**src/rtl/spi_slave_if.sv**
```systemverilog
// spi_slave_if: SPI mode-0 slave front end with synchronised pins, byte deserialiser and MISO serialiser.
// Optional SPI_ABORT_FLAG_EN adds a sticky abort_err flag for frames that end mid-byte.
module spi_slave_if #(
   parameter int SYNC_STAGES = 2
) (
   input  logic       clk,
   input  logic       rst,
   input  logic       sclk,
   input  logic       cs_n,
   input  logic       mosi,
   output logic       miso,
   output logic       miso_oe,
   output logic       byte_sync,
   output logic [7:0] data_in,
   input  logic [7:0] data_out
`ifdef SPI_ABORT_FLAG_EN
   ,
   output logic       abort_err
`endif
);
   logic [SYNC_STAGES-1:0] sclk_q, cs_q, mosi_q, vld_q;
   logic                   sclk_d, cs_d, armed;
   logic [2:0]             bit_cnt;
   logic [6:0]             rx_shift, tx_shift;
   logic                   sclk_s, cs_s, mosi_s, sclk_rise, sclk_fall, cs_start, cs_end;

   assign sclk_s    = sclk_q[SYNC_STAGES-1];
   assign cs_s      = cs_q[SYNC_STAGES-1];
   assign mosi_s    = mosi_q[SYNC_STAGES-1];
   assign sclk_rise = sclk_s & ~sclk_d;
   assign sclk_fall = ~sclk_s & sclk_d;
   // armed blocks the reset value of the cs_n chain from faking a falling edge
   assign cs_start  = armed & cs_d & ~cs_s & ~miso_oe;
   assign cs_end    = miso_oe & cs_s;

   always_ff @(posedge clk or posedge rst) begin
      if (rst) begin
         sclk_q <= '0;
         cs_q   <= '1;
         mosi_q <= '0;
         vld_q  <= '0;
         sclk_d <= 1'b0;
         cs_d   <= 1'b1;
         armed  <= 1'b0;
      end else begin
         sclk_q <= {sclk_q[SYNC_STAGES-2:0], sclk};
         cs_q   <= {cs_q[SYNC_STAGES-2:0], cs_n};
         mosi_q <= {mosi_q[SYNC_STAGES-2:0], mosi};
         vld_q  <= {vld_q[SYNC_STAGES-2:0], 1'b1};
         sclk_d <= sclk_s;
         cs_d   <= cs_s;
         armed  <= armed | (vld_q[SYNC_STAGES-1] & cs_s);
      end
   end

   // miso_oe doubles as the frame-active flag
   always_ff @(posedge clk or posedge rst) begin
      if (rst) begin
         miso      <= 1'b0;
         miso_oe   <= 1'b0;
         byte_sync <= 1'b0;
         data_in   <= 8'h00;
         bit_cnt   <= 3'd0;
         rx_shift  <= 7'd0;
         tx_shift  <= 7'd0;
      end else begin
         byte_sync <= 1'b0;
         if (cs_start) begin
            bit_cnt  <= 3'd0;
            tx_shift <= data_out[6:0];
            miso     <= data_out[7];
            miso_oe  <= 1'b1;
         end else if (cs_end) begin
            bit_cnt <= 3'd0;
            miso_oe <= 1'b0;
         end else if (miso_oe && sclk_rise) begin
            rx_shift <= {rx_shift[5:0], mosi_s};
            bit_cnt  <= bit_cnt + 3'd1;
            if (bit_cnt == 3'd7) begin
               data_in   <= {rx_shift, mosi_s};
               byte_sync <= 1'b1;
            end
         end else if (miso_oe && sclk_fall) begin
            tx_shift <= (bit_cnt == 3'd0) ? data_out[6:0] : {tx_shift[5:0], 1'b0};
            miso     <= (bit_cnt == 3'd0) ? data_out[7] : tx_shift[6];
         end
      end
   end

`ifdef SPI_ABORT_FLAG_EN
   always_ff @(posedge clk or posedge rst) begin
      if (rst)
         abort_err <= 1'b0;
      else
         abort_err <= (cs_end && bit_cnt != 3'd0) ? 1'b1 : cs_start ? 1'b0 : abort_err;
   end
`endif
endmodule

```
**config.mk**
```make
export PLATFORM = asap7
export DESIGN_NAME = spi_slave_if
export DESIGN_NICKNAME = d
export VERILOG_FILES = /design/src/rtl/spi_slave_if.sv
export SDC_FILE = /design/constraint.sdc
export NUM_CORES = 1
export LEC_CHECK = 0
export ABC_AREA = 1
export ABC_CLOCK_PERIOD_IN_PS = 190
export BUFFER_PORTS_ARGS = -buffer_cell BUFx2_ASAP7_75t_R
export CELL_PAD_IN_SITES_DETAIL_PLACEMENT = 1
export CELL_PAD_IN_SITES_GLOBAL_PLACEMENT = 1
export CORE_UTILIZATION = 40
export CORNER = BC
export CTS_CLUSTER_SIZE = 40
export DETAILED_ROUTE_END_ITERATION = 7
export PLACE_DENSITY = 0.78
export SLEW_MARGIN = 20
export SYNTH_ARGS = -nofsm -noshare
export SYNTH_HDL_FRONTEND = slang
export SYNTH_SLANG_ARGS = --single-unit
```
**constraint.sdc**
```tcl
# times in ps, capacitances in fF
create_clock -name clk -period 190 [get_ports clk]
set_clock_uncertainty 5 [all_clocks]
set_input_delay 47.5 -clock clk [delete_from_list [all_inputs] [get_ports clk]]
set_output_delay 47.5 -clock clk [all_outputs]
set_load 2 [all_outputs]
```
Word level (Yosys, flattened, before mapping)
Cells that the tools add are included.
{ "op_classes": {"addsub": 1, "n_eq_ne": 3, "n_mux": 19, "bitwise": 14, "reduce_logical": 9} }
{ "op_table": {"columns": ["operator", "n"], "rows": [
  ["7-bit 2-to-1 mux", 5],
  ["1-bit 2-to-1 mux", 11],
  ["3-bit 2-to-1 mux", 3],
  ["1-bit AND", 7],
  ["1-bit inverter", 6],
  ["3-bit AND reduction", 2],
  ["2-bit != test (second input constant)", 2],
  ["4-bit AND reduction", 1],
  ["2-bit nonzero test", 2],
  ["3-bit by 1-bit adder with 3-bit output (second input constant)", 1],
  ["3-bit equality test (second input constant)", 1],
  ["3-bit zero test", 1],
  ["3-bit nonzero test", 1],
  ["1-bit logical AND", 2],
  ["1-bit bitwise OR", 1]
]} }
{ "totals": {"regBits": 39, "in_bits": 13, "out_inout_bits": 11, "wordCells": 60} }

Longest topological paths before layout
Gate-level depths: netlist of run 1.
{ "logic_depth": {"word_depth": 7, "depth_mapped": 7, "depth_no_buf": 6} }

Worst setup path before layout of run 1
OpenSTA, ideal clock, no wires.
{ "synth_path": {"kind": "register -> register", "from": "register bit_cnt[1]", "to": "register data_in[0]", "setup_time_ps": 15.0, "arrival_time_ps": 147.9, "required_time_ps": 170.0, "setup_slack_ps": 22.2, "stages_incl_launch_ff": 7, "path_cell_list": "DFFASRHQNx1 -> NOR2x2 -> NAND2x1 -> NOR2x2 -> BUFx6f -> AO21x1 -> NAND2x1"} }
{ "synth_between": {"elab_chain_len": 2} }
{ "synth_rtl": {"columns": ["item", "line", "text"], "rows": [
  ["start, declared", "23", "logic [2:0] bit_cnt;"],
  ["start signal, assigned", "78", "bit_cnt <= bit_cnt + 3'd1;"],
  ["3-bit equality test", "79", "if (bit_cnt == 3'd7) begin"],
  ["4-bit AND reduction (no line)", null, null],
  ["end signal, assigned", "80", "data_in <= {rx_shift, mosi_s};"],
  ["end, declared", "14", "output logic [7:0] data_in,"]
]} }
Every way passes these cells.
A chain may end at the register's enable or synchronous reset.

Final worst setup path of run 1
{ "layout_path": {"from": "register miso_oe", "to": "output port miso_oe"} }
{ "layout_rtl": {"columns": ["item", "line", "text"], "rows": [
  ["start, declared", "12", "output logic miso_oe,"],
  ["start signal, assigned", "60", "miso_oe <= 1'b0;"],
  ["start signal, assigned", "72", "miso_oe <= 1'b1;"],
  ["start signal, assigned", "75", "miso_oe <= 1'b0;"]
]} }
No word-level cell between the ends.

==> impl_metrics.env, run 1 <==
export IMPL_comb_power_share_pct=31.6
export IMPL_yosysWarnings=1
export IMPL_worst_r2r_path_depth=5
export IMPL_slowest_stage="DFFASRHQNx1"
export IMPL_fin_crit_ps=186
export IMPL_cp_startpoint="miso_oe"
export IMPL_track_usage_pct=5.39
export IMPL_cts_root_buf="BUFx2"
export IMPL_nets=295
export IMPL_synthTopCellsByArea="DFFASRHQNx1, NAND2x1, INVx1, AOI21x1, NOR2x1"
export IMPL_dr_wl_m3_microns=220
export IMPL_crit_fanout=4
export IMPL_busiest_layer="M3"
export IMPL_boundaryPins=24
export IMPL_start_util_pct=41.3
export IMPL_io_buffers=23
export IMPL_critPathArrivalTime_ps=134
export IMPL_start_kind="register"
export IMPL_synth_avg_cell_area_sq_um=0.144
export IMPL_internal_power_mw=0.405
export IMPL_reg2reg_to="data_in[6]"
export IMPL_synth_comb_area_leader="simple AND/OR/NAND/NOR gates"
export IMPL_gr_usage_m3_pct=11.1
export IMPL_max_freq_mhz=5380
export IMPL_multi_input_comb_area_sq_um=12.0
export IMPL_first_pass_iters=3
export IMPL_synth_fa_ha_area_share_pct=0
export IMPL_m4_usage_pct=2.07
export IMPL_power_total_mw=0.664
export IMPL_post_route_util_pct=50.2
export IMPL_area_delta_synth_final_pct=21.7
export IMPL_post_route_period_util_pct=97.9
export IMPL_globalRoute_totalOverflow=0
export IMPL_slew_viol_final=0
export IMPL_synth_area_sq_um=29.5
export IMPL_grt_first_pass_wirelength_microns=780
export IMPL_cts_buffers=5
export IMPL_worstPathCellList="INVx2 > BUFx6f"
export IMPL_dp_hpwl_microns=332
export IMPL_yosys_area_top_type="DFFASRHQNx1"
export IMPL_hold_depth=2
export IMPL_grt_pass1_vias=1828
export IMPL_critPathCaptureType="primary output"
export IMPL_clkPwrFrac_pct=23.0
export IMPL_required_ps=138
export IMPL_n_fill_cell=527
export IMPL_cts_htree_levels=2
export IMPL_synth_xor_area_share_pct=1.09
export IMPL_drt_iter0_drc=15
export IMPL_p_leak_nw=16.0
export IMPL_tightest_slew_ps=81.0
export IMPL_async_reset_ff_share_pct=100
export IMPL_gp_congestion=0.512
export IMPL_route_detailed_drc=0
export IMPL_cts_tree="done"
export IMPL_synth_compound_area_share_pct=12.1
export IMPL_wirelength_microns=432
export IMPL_status="finished, final reports clean"
export IMPL_cp_endpoint="miso_oe"
export IMPL_rows=31
export IMPL_finalHoldViolations=0
export IMPL_grt_use_m2_pct=11.0
export IMPL_max_cap_violations=0
export IMPL_dieHeight_microns=10.6
export IMPL_num_vias=1791
export IMPL_wire_per_inst_microns=1.25
export IMPL_drive_gt1_share_pct=21.6
export IMPL_coreArea_sq_um=71.4
export IMPL_seqPwrFrac_pct=45.5
export IMPL_p_per_area_mw_per_mm2=18500
export IMPL_cts_sinks=39
export IMPL_switchingPower_mw=0.259
export IMPL_synth_distinct_cells=20
export IMPL_wl_m2_microns=167
export IMPL_antenna_left=0
export IMPL_r2r_slack_ps=9
export IMPL_die_w_microns=10.6
export IMPL_maxSlewHeadroom_pct=74.7
export IMPL_setup_viol=0
export IMPL_clk_pin_slew_worst_paths_ps=27
export IMPL_ys_seq_area_share_pct=50.1
export IMPL_syn_inst=205
export IMPL_slowest_delay_ps=59
export IMPL_clockBufferDepth=2
export IMPL_grt_max_degree=25
export IMPL_synth_top_area_share_pct=50.1
export IMPL_crit_type="reg2out"
export IMPL_synth_simple_area_share_pct=27.5
export IMPL_ir_drop_v=0.00429
export IMPL_dieArea_sq_um=112
export IMPL_hold_class="in2reg"
export IMPL_switching_share_pct=39.0
export IMPL_rsz0062_at_grt="true"
export IMPL_r2r_start="miso_oe"
export IMPL_avgViaCountPerCell=5.19
export IMPL_ys_flop_type="DFFASRHQNx1"
export IMPL_regArea_sq_um=14.8
export IMPL_diodes=0
export IMPL_ys_seq_elements=39
export IMPL_m4_wirelength_microns=27
export IMPL_clk_latency_ps=40
export IMPL_cts_post_setup_buffers_inserted=0
==> cell families after synthesis <==
kind of cell	after synthesis
other	1
and+or+nand+nor	78
xor gates and xnor gates	2
AOI/OAI and AO/OA	34
DFF	39
buffers and inverters	51
==> Yosys cell counts, types with 2 or more instances <==
cell and count:
AND2x2 4, AO21x1 15, AOI21x1 15, BUFx6f 3
DFFASRHQNx1 39, INVx1 42, INVx2 4, NAND2x1 42
NAND3x1 8, NAND3x2 2, NOR2x1 17, NOR2x2 3
OAI21x1 3, XOR2x2 2
==> worst max-delay path: cells and delay by family (launching register included) <==
kind | cells | cell delay [ps]
DFF | 1 | 59
buffers and inverters | 2 | 34
==> metrics by stage <==
| step | instance area, sq um | cells | setup slack, ps | setup TNS (ps) | hold WS (ps) |
|---|---|---|---|---|---|
| final | 35.9 | 345 | 3.97 | 0 | 10.6 |
| after global placement | 35.0 | 334 | 18.3 | 0 | 26.1 |
| after CTS | 35.8 | 345 | 2.10 | 0 | 9.69 |
| after global routing | 35.9 | 345 | -1.13 | -1.13 | 7.44 |
| after detailed placement | 35.0 | 334 | 15.3 | 0 | 26.5 |
| after floorplan | 31.2 | 244 | 22.2 | 0 | 25.8 |
==> area by class of cell <==
class                      count  area share (%)
sequential                    39            41.2
multi-input combinational    114            33.4
timing repair buffer          36            8.09
inverter                      46            5.77
tap                           62            5.04
tie                           40            4.88
clock buffer                   6            1.22
clock inverter                 2           0.406
==> how the worst min path moves through the flow <==
stage / startpoint / endpoint
floorplan: cs_q[0] / cs_q[1]
global placement: cs_q[0] / cs_q[1]
detailed placement: vld_q[0] / vld_q[1]
CTS: sclk / sclk_q[0]
global route: sclk / sclk_q[0]
finish: sclk / sclk_q[0]
==> state kept, by name, indices dropped and copies added, names as in the netlist <==
| signal | cells |
|---|---|
| armed | 1 |
| bit_cnt | 3 |
| byte_sync | 1 |
| cs_d | 1 |
| cs_q | 2 |
| data_in | 8 |
| miso | 1 |
| miso_oe | 1 |
| mosi_q | 2 |
| rx_shift | 7 |
| sclk_d | 1 |
| sclk_q | 2 |
| tx_shift | 7 |
| vld_q | 2 |
==> layer usage <==
| metal | vias up | share of wire [%] |
|---|---|---|
| M7 | - | 0 |
| M6 | 0 | 0 |
| M5 | 0 | 3.7 |
| M4 | 22 | 6.3 |
| M3 | 49 | 51 |
| M2 | 1001 | 39 |
| M1 | 719 | - |
==> power by group through the flow <==
stage          clock network [mW]  logic (mW)  registers, mW
2_1_floorplan                   0       0.179          0.308
3_3_place_gp                    0       0.205          0.309
3_5_place_dp                    0       0.208          0.310
4_1_cts                     0.156       0.210          0.302
5_1_grt                     0.165       0.223          0.305
6_report                    0.153       0.210          0.302
==> placed cells by master (no fill, tap or decap), types with 4 or more instances in the layout <==
master	instances
AND2x2	4
AO21x1	15
AOI21x1	15
BUFx2	31
BUFx3	9
DFFASRHQNx1	39
INVx1	42
INVx2	4
NAND2x1	42
NAND3x1	8
NOR2x1	17
TIEHIx1	40
==> what timing repair did <==
item,4_1_cts,5_1_grt
hold endpoints to repair,3,0
endpoints found under the setup margin,0,1
resized for setup,0,2
hold buffers,3,0
No activity file was read; power rests on OpenSTA's default activity.
==> run 2: changes to the inputs <==
--- a/config.mk
+++ b/config.mk
@@ -7,14 +7,14 @@
 export LEC_CHECK = 0
 export ABC_AREA = 1
 export ABC_CLOCK_PERIOD_IN_PS = 190
-export BUFFER_PORTS_ARGS = -buffer_cell BUFx2_ASAP7_75t_R
 export CELL_PAD_IN_SITES_DETAIL_PLACEMENT = 1
 export CELL_PAD_IN_SITES_GLOBAL_PLACEMENT = 1
 export CORE_UTILIZATION = 40
 export CORNER = BC
 export CTS_CLUSTER_SIZE = 40
 export DETAILED_ROUTE_END_ITERATION = 7
-export PLACE_DENSITY = 0.78
+export DONT_BUFFER_PORTS = 1
+export PLACE_DENSITY = 0.75
 export SLEW_MARGIN = 20
 export SYNTH_ARGS = -nofsm -noshare
 export SYNTH_HDL_FRONTEND = slang
==> impl_metrics.env, run 2 (synthesis gave the netlist of run 1 again) <==
export IMPL_grt_first_pass_wirelength_microns=751
export IMPL_required_ps=138
export IMPL_power_total_mw=0.695
export IMPL_critPathCaptureType="primary output"
export IMPL_globalRoute_totalOverflow=0
export IMPL_rows=31
export IMPL_drive_gt1_share_pct=15.3
export IMPL_die_w_microns=10.6
export IMPL_diodes=0
export IMPL_avgViaCountPerCell=5.17
export IMPL_cp_startpoint="miso_oe"
export IMPL_tightest_slew_ps=71.7
export IMPL_p_leak_nw=15.0
export IMPL_wl_m2_microns=174
export IMPL_cts_root_buf="BUFx2"
export IMPL_dr_wl_m3_microns=212
export IMPL_area_delta_synth_final_pct=17.2
export IMPL_cts_tree="done"
export IMPL_internal_power_mw=0.445
export IMPL_num_vias=1676
export IMPL_setup_viol=0
export IMPL_route_detailed_drc=0
export IMPL_max_freq_mhz=5420
export IMPL_seqPwrFrac_pct=43.5
export IMPL_worstPathCellList="INVx2 > BUFx3"
export IMPL_fin_crit_ps=184
export IMPL_track_usage_pct=5.25
export IMPL_slew_viol_final=0
export IMPL_maxSlewHeadroom_pct=77.6
export IMPL_post_route_util_pct=48.4
export IMPL_finalHoldViolations=0
export IMPL_multi_input_comb_area_sq_um=12.0
export IMPL_path_delay_family="flip-flops"
export IMPL_slowest_delay_ps=59
export IMPL_clockBufferDepth=2
export IMPL_m4_wirelength_microns=28
export IMPL_top_register="data_in"
export IMPL_clk_latency_ps=38
export IMPL_final_area_sq_um=34.5
export IMPL_dp_hpwl_microns=333
export IMPL_slowest_stage="DFFASRHQNx1"
export IMPL_status="finished, final reports clean"
export IMPL_clkPwrFrac_pct=27.7
export IMPL_largest_registers="data_in: 8 flops, rx_shift: 7 flops, tx_shift: 7 flops"
export IMPL_first_pass_iters=2
export IMPL_layout_common_cells="INVx1, NAND2x1, TIEHIx1"
export IMPL_drt_iter0_drc=16
export IMPL_antenna_left=0
export IMPL_cts_post_setup_buffers_inserted=0
export IMPL_dieHeight_microns=10.6
export IMPL_rsz0062_at_grt="false"
export IMPL_crit_type="reg2out"
export IMPL_critPathArrivalTime_ps=132
export IMPL_cts_htree_levels=2
export IMPL_io_buffers=0
export IMPL_switchingPower_mw=0.250
export IMPL_hold_class="in2async"
export IMPL_wire_per_inst_microns=1.32
export IMPL_grt_max_degree=25
export IMPL_holdBufCountCts=6
export IMPL_r2r_start="miso_oe"
export IMPL_switching_share_pct=36.0
export IMPL_regArea_sq_um=14.8
export IMPL_start_kind="register"
export IMPL_critical_path_buf_inv_count=2
export IMPL_max_cap_violations=0
export IMPL_largest_reg_flops=8
export IMPL_coreArea_sq_um=71.4
export IMPL_start_util_pct=41.3
export IMPL_post_route_period_util_pct=97.0
export IMPL_cts_buffers=5
export IMPL_wirelength_microns=428
export IMPL_p_per_area_mw_per_mm2=20100
export IMPL_clk_pin_slew_worst_paths_ps=25
export IMPL_dieArea_sq_um=112
export IMPL_nets=275
export IMPL_ir_drop_v=0.00439
export IMPL_crit_fanout=4
export IMPL_gp_congestion=0.522
export IMPL_boundaryPins=24
export IMPL_setup_tns_ps=0
export IMPL_comb_power_share_pct=28.8
export IMPL_cts_resized=0
export IMPL_n_fill_cell=492
export IMPL_place_area_sq_um=33.3
export IMPL_grt_pass1_vias=1700
export IMPL_cts_sinks=39
==> run 2: changes by cell type in the layout (fill, tap and decap cells not counted), sizes merged <==
cell / before / now
INV: 48 / 46
BUF: 42 / 23
==> run 2: routing by layer <==
layer / track usage, % / share of wire, %
M2: 11.3 / 41
M3: 10.7 / 50
M4: 2.10 / 6.5
M5: 1.51 / 3.0
M6: 0 / 0
M7: 0 / 0
==> run 2: layout make-up <==
type | count | share of cell area [%]
Timing Repair Buffer | 16 | 3.97
Inverter | 46 | 5.99
Clock buffer | 7 | 2.24
Multi-Input combinational cell | 114 | 34.7
Tie cell | 40 | 5.07
Sequential cell | 39 | 42.8
Tap cell | 62 | 5.23
==> run 2: through the flow <==
stage	setup slack (ps)	hold slack, ps	instances
6_report	5.65	3.51	324
5_1_grt	0.559	2.31	324
4_1_cts	3.93	2.61	324
3_5_place_dp	13.1	26.7	311
3_3_place_gp	15.9	26.1	311
2_1_floorplan	22.2	25.8	244
==> run 2: final timing paths <==
kind	endpoint	slack, ps	depth (start not counted)
min in group clk	tx_shift[0]	4	2
max in group asynchronous	rx_shift[1]	122	2
setup reg to reg	data_in[6]	10	5
hold reg to reg	mosi_q[1]	27	1
setup / recovery	miso_oe	6	2
hold / removal	tx_shift[1]	4	1
==> run 2: power groups by stage <==
stage	Sequential [mW]	Combinational (mW)	Clock, mW
after floorplan	0.308	0.179	0
after global placement	0.309	0.197	0
after detailed placement	0.310	0.198	0
after CTS	0.303	0.202	0.196
after global routing	0.304	0.213	0.204
final	0.302	0.200	0.192
==> run 3: changes to the inputs <==
--- a/config.mk
+++ b/config.mk
@@ -9,6 +9,7 @@
 export ABC_CLOCK_PERIOD_IN_PS = 190
 export CELL_PAD_IN_SITES_DETAIL_PLACEMENT = 1
 export CELL_PAD_IN_SITES_GLOBAL_PLACEMENT = 1
+export CORE_ASPECT_RATIO = 0.5
 export CORE_UTILIZATION = 40
 export CORNER = BC
 export CTS_CLUSTER_SIZE = 40
==> impl_metrics.env, run 3 (synthesis gave the netlist of run 1 again) <==
export IMPL_status="finished, final reports clean"
export IMPL_cts_htree_levels=2
export IMPL_layout_common_cells="INVx1, NAND2x1, TIEHIx1"
export IMPL_track_usage_pct=5.59
export IMPL_slew_viol_final=0
export IMPL_coreArea_sq_um=71.9
export IMPL_critPathCaptureType="primary output"
export IMPL_power_total_mw=0.724
export IMPL_dp_hpwl_microns=346
export IMPL_critPathArrivalTime_ps=132
export IMPL_worstPathCellList="INVx2 > BUFx3"
export IMPL_route_detailed_drc=0
export IMPL_cts_sinks=39
export IMPL_ir_drop_v=0.00534
export IMPL_final_area_sq_um=34.1
export IMPL_start_kind="register"
export IMPL_gp_congestion=0.498
export IMPL_start_util_pct=41.0
export IMPL_clk_latency_ps=41
export IMPL_grt_first_pass_wirelength_microns=799
export IMPL_avgViaCountPerCell=5.69
export IMPL_required_ps=138
export IMPL_finalHoldViolations=0
export IMPL_crit_type="reg2out"
export IMPL_rsz0062_at_grt="false"
export IMPL_p_leak_nw=15.0
export IMPL_top_register="data_in"
export IMPL_setup_viol=0
export IMPL_tightest_slew_ps=80.5
export IMPL_clkPwrFrac_pct=30.4
export IMPL_num_vias=1734
export IMPL_seqPwrFrac_pct=41.9
export IMPL_switchingPower_mw=0.251
export IMPL_post_route_util_pct=47.4
export IMPL_io_buffers=0
export IMPL_largest_reg_flops=8
export IMPL_post_route_period_util_pct=97.2
export IMPL_dieHeight_microns=8.07
export IMPL_max_freq_mhz=5420
export IMPL_die_w_microns=14.1
export IMPL_max_cap_violations=0
export IMPL_setup_tns_ps=0
export IMPL_cts_tree="done"
export IMPL_hold_class="in2reg"
export IMPL_grt_pass1_vias=1789
export IMPL_drive_gt1_share_pct=14.9
export IMPL_first_pass_iters=2
export IMPL_diodes=0
export IMPL_internal_power_mw=0.473
export IMPL_crit_fanout=4
export IMPL_comb_power_share_pct=27.7
export IMPL_antenna_left=0
export IMPL_cts_buffers=5
export IMPL_slowest_stage="DFFASRHQNx1"
export IMPL_wirelength_microns=456
export IMPL_critical_path_buf_inv_count=2
export IMPL_largest_registers="data_in: 8 flops, rx_shift: 7 flops, tx_shift: 7 flops"
export IMPL_clockBufferDepth=2
export IMPL_nets=274
export IMPL_maxSlewHeadroom_pct=74.8
export IMPL_place_area_sq_um=32.7
export IMPL_holdBufCountCts=6
export IMPL_path_delay_family="flip-flops"
export IMPL_slowest_delay_ps=57
export IMPL_cts_post_setup_buffers_inserted=0
export IMPL_p_per_area_mw_per_mm2=21300
export IMPL_wire_per_inst_microns=1.50
export IMPL_boundaryPins=24
export IMPL_grt_max_degree=25
export IMPL_fin_crit_ps=185
export IMPL_rows=22
export IMPL_area_delta_synth_final_pct=15.6
export IMPL_drt_iter0_drc=33
export IMPL_clk_pin_slew_worst_paths_ps=16
export IMPL_switching_share_pct=34.7
export IMPL_cts_root_buf="BUFx4"
export IMPL_cts_resized=0
export IMPL_globalRoute_totalOverflow=0
export IMPL_dieArea_sq_um=114
==> run 3: worst paths after layout <==
kind | start | endpoint | slack [ps] | cells after the start
max in group asynchronous | rst | rx_shift[0] | 118 | 2
min | data_out[0] | tx_shift[0] | 3 | 2
max | miso_oe | miso_oe | 5 | 2
min in group asynchronous | rst | bit_cnt[2] | 3 | 1
min reg2reg | cs_q[0] | cs_q[1] | 26 | 1
max reg2reg | cs_q[1] | tx_shift[4] | 13 | 6
==> run 3: power groups by stage <==
stage                     combinational, mW  sequential (mW)  clock (mW)
final                                 0.201            0.303       0.220
after detailed placement              0.200            0.310           0
after CTS                             0.203            0.304       0.225
after global placement                0.196            0.309           0
after floorplan                       0.179            0.308           0
after global routing                  0.214            0.305       0.234
==> run 3: cell type report <==
class / instances / area, sq um
Tie cell: 40 / 1.75
Tap cell: 44 / 1.28
Multi-Input combinational cell: 114 / 12.0
Fill cell: 477 / 37.8
Inverter: 46 / 2.07
Sequential cell: 39 / 14.8
Clock buffer: 7 / 0.919
Timing Repair Buffer: 15 / 1.28
==> run 3: layer usage <==
metal / routed length, microns / vias up / global-route usage [%]
M3: 235 / 68 / 11.7
M6: 0 / 0 / 0
M7: 0 / - / 0
M2: 168 / 969 / 11.3
M5: 20 / 0 / 2.40
M1: - / 676 / -
M4: 31 / 21 / 1.98
==> run 3: metrics by stage <==
stage               worst slack (ps)  hold WS [ps]  instances
global route                   0.373         0.858        305
detailed placement              14.3          26.4        292
CTS                             3.81          2.24        305
finish                          5.38          3.25        305
global placement                18.1          26.0        292
floorplan                       22.2          25.8        244
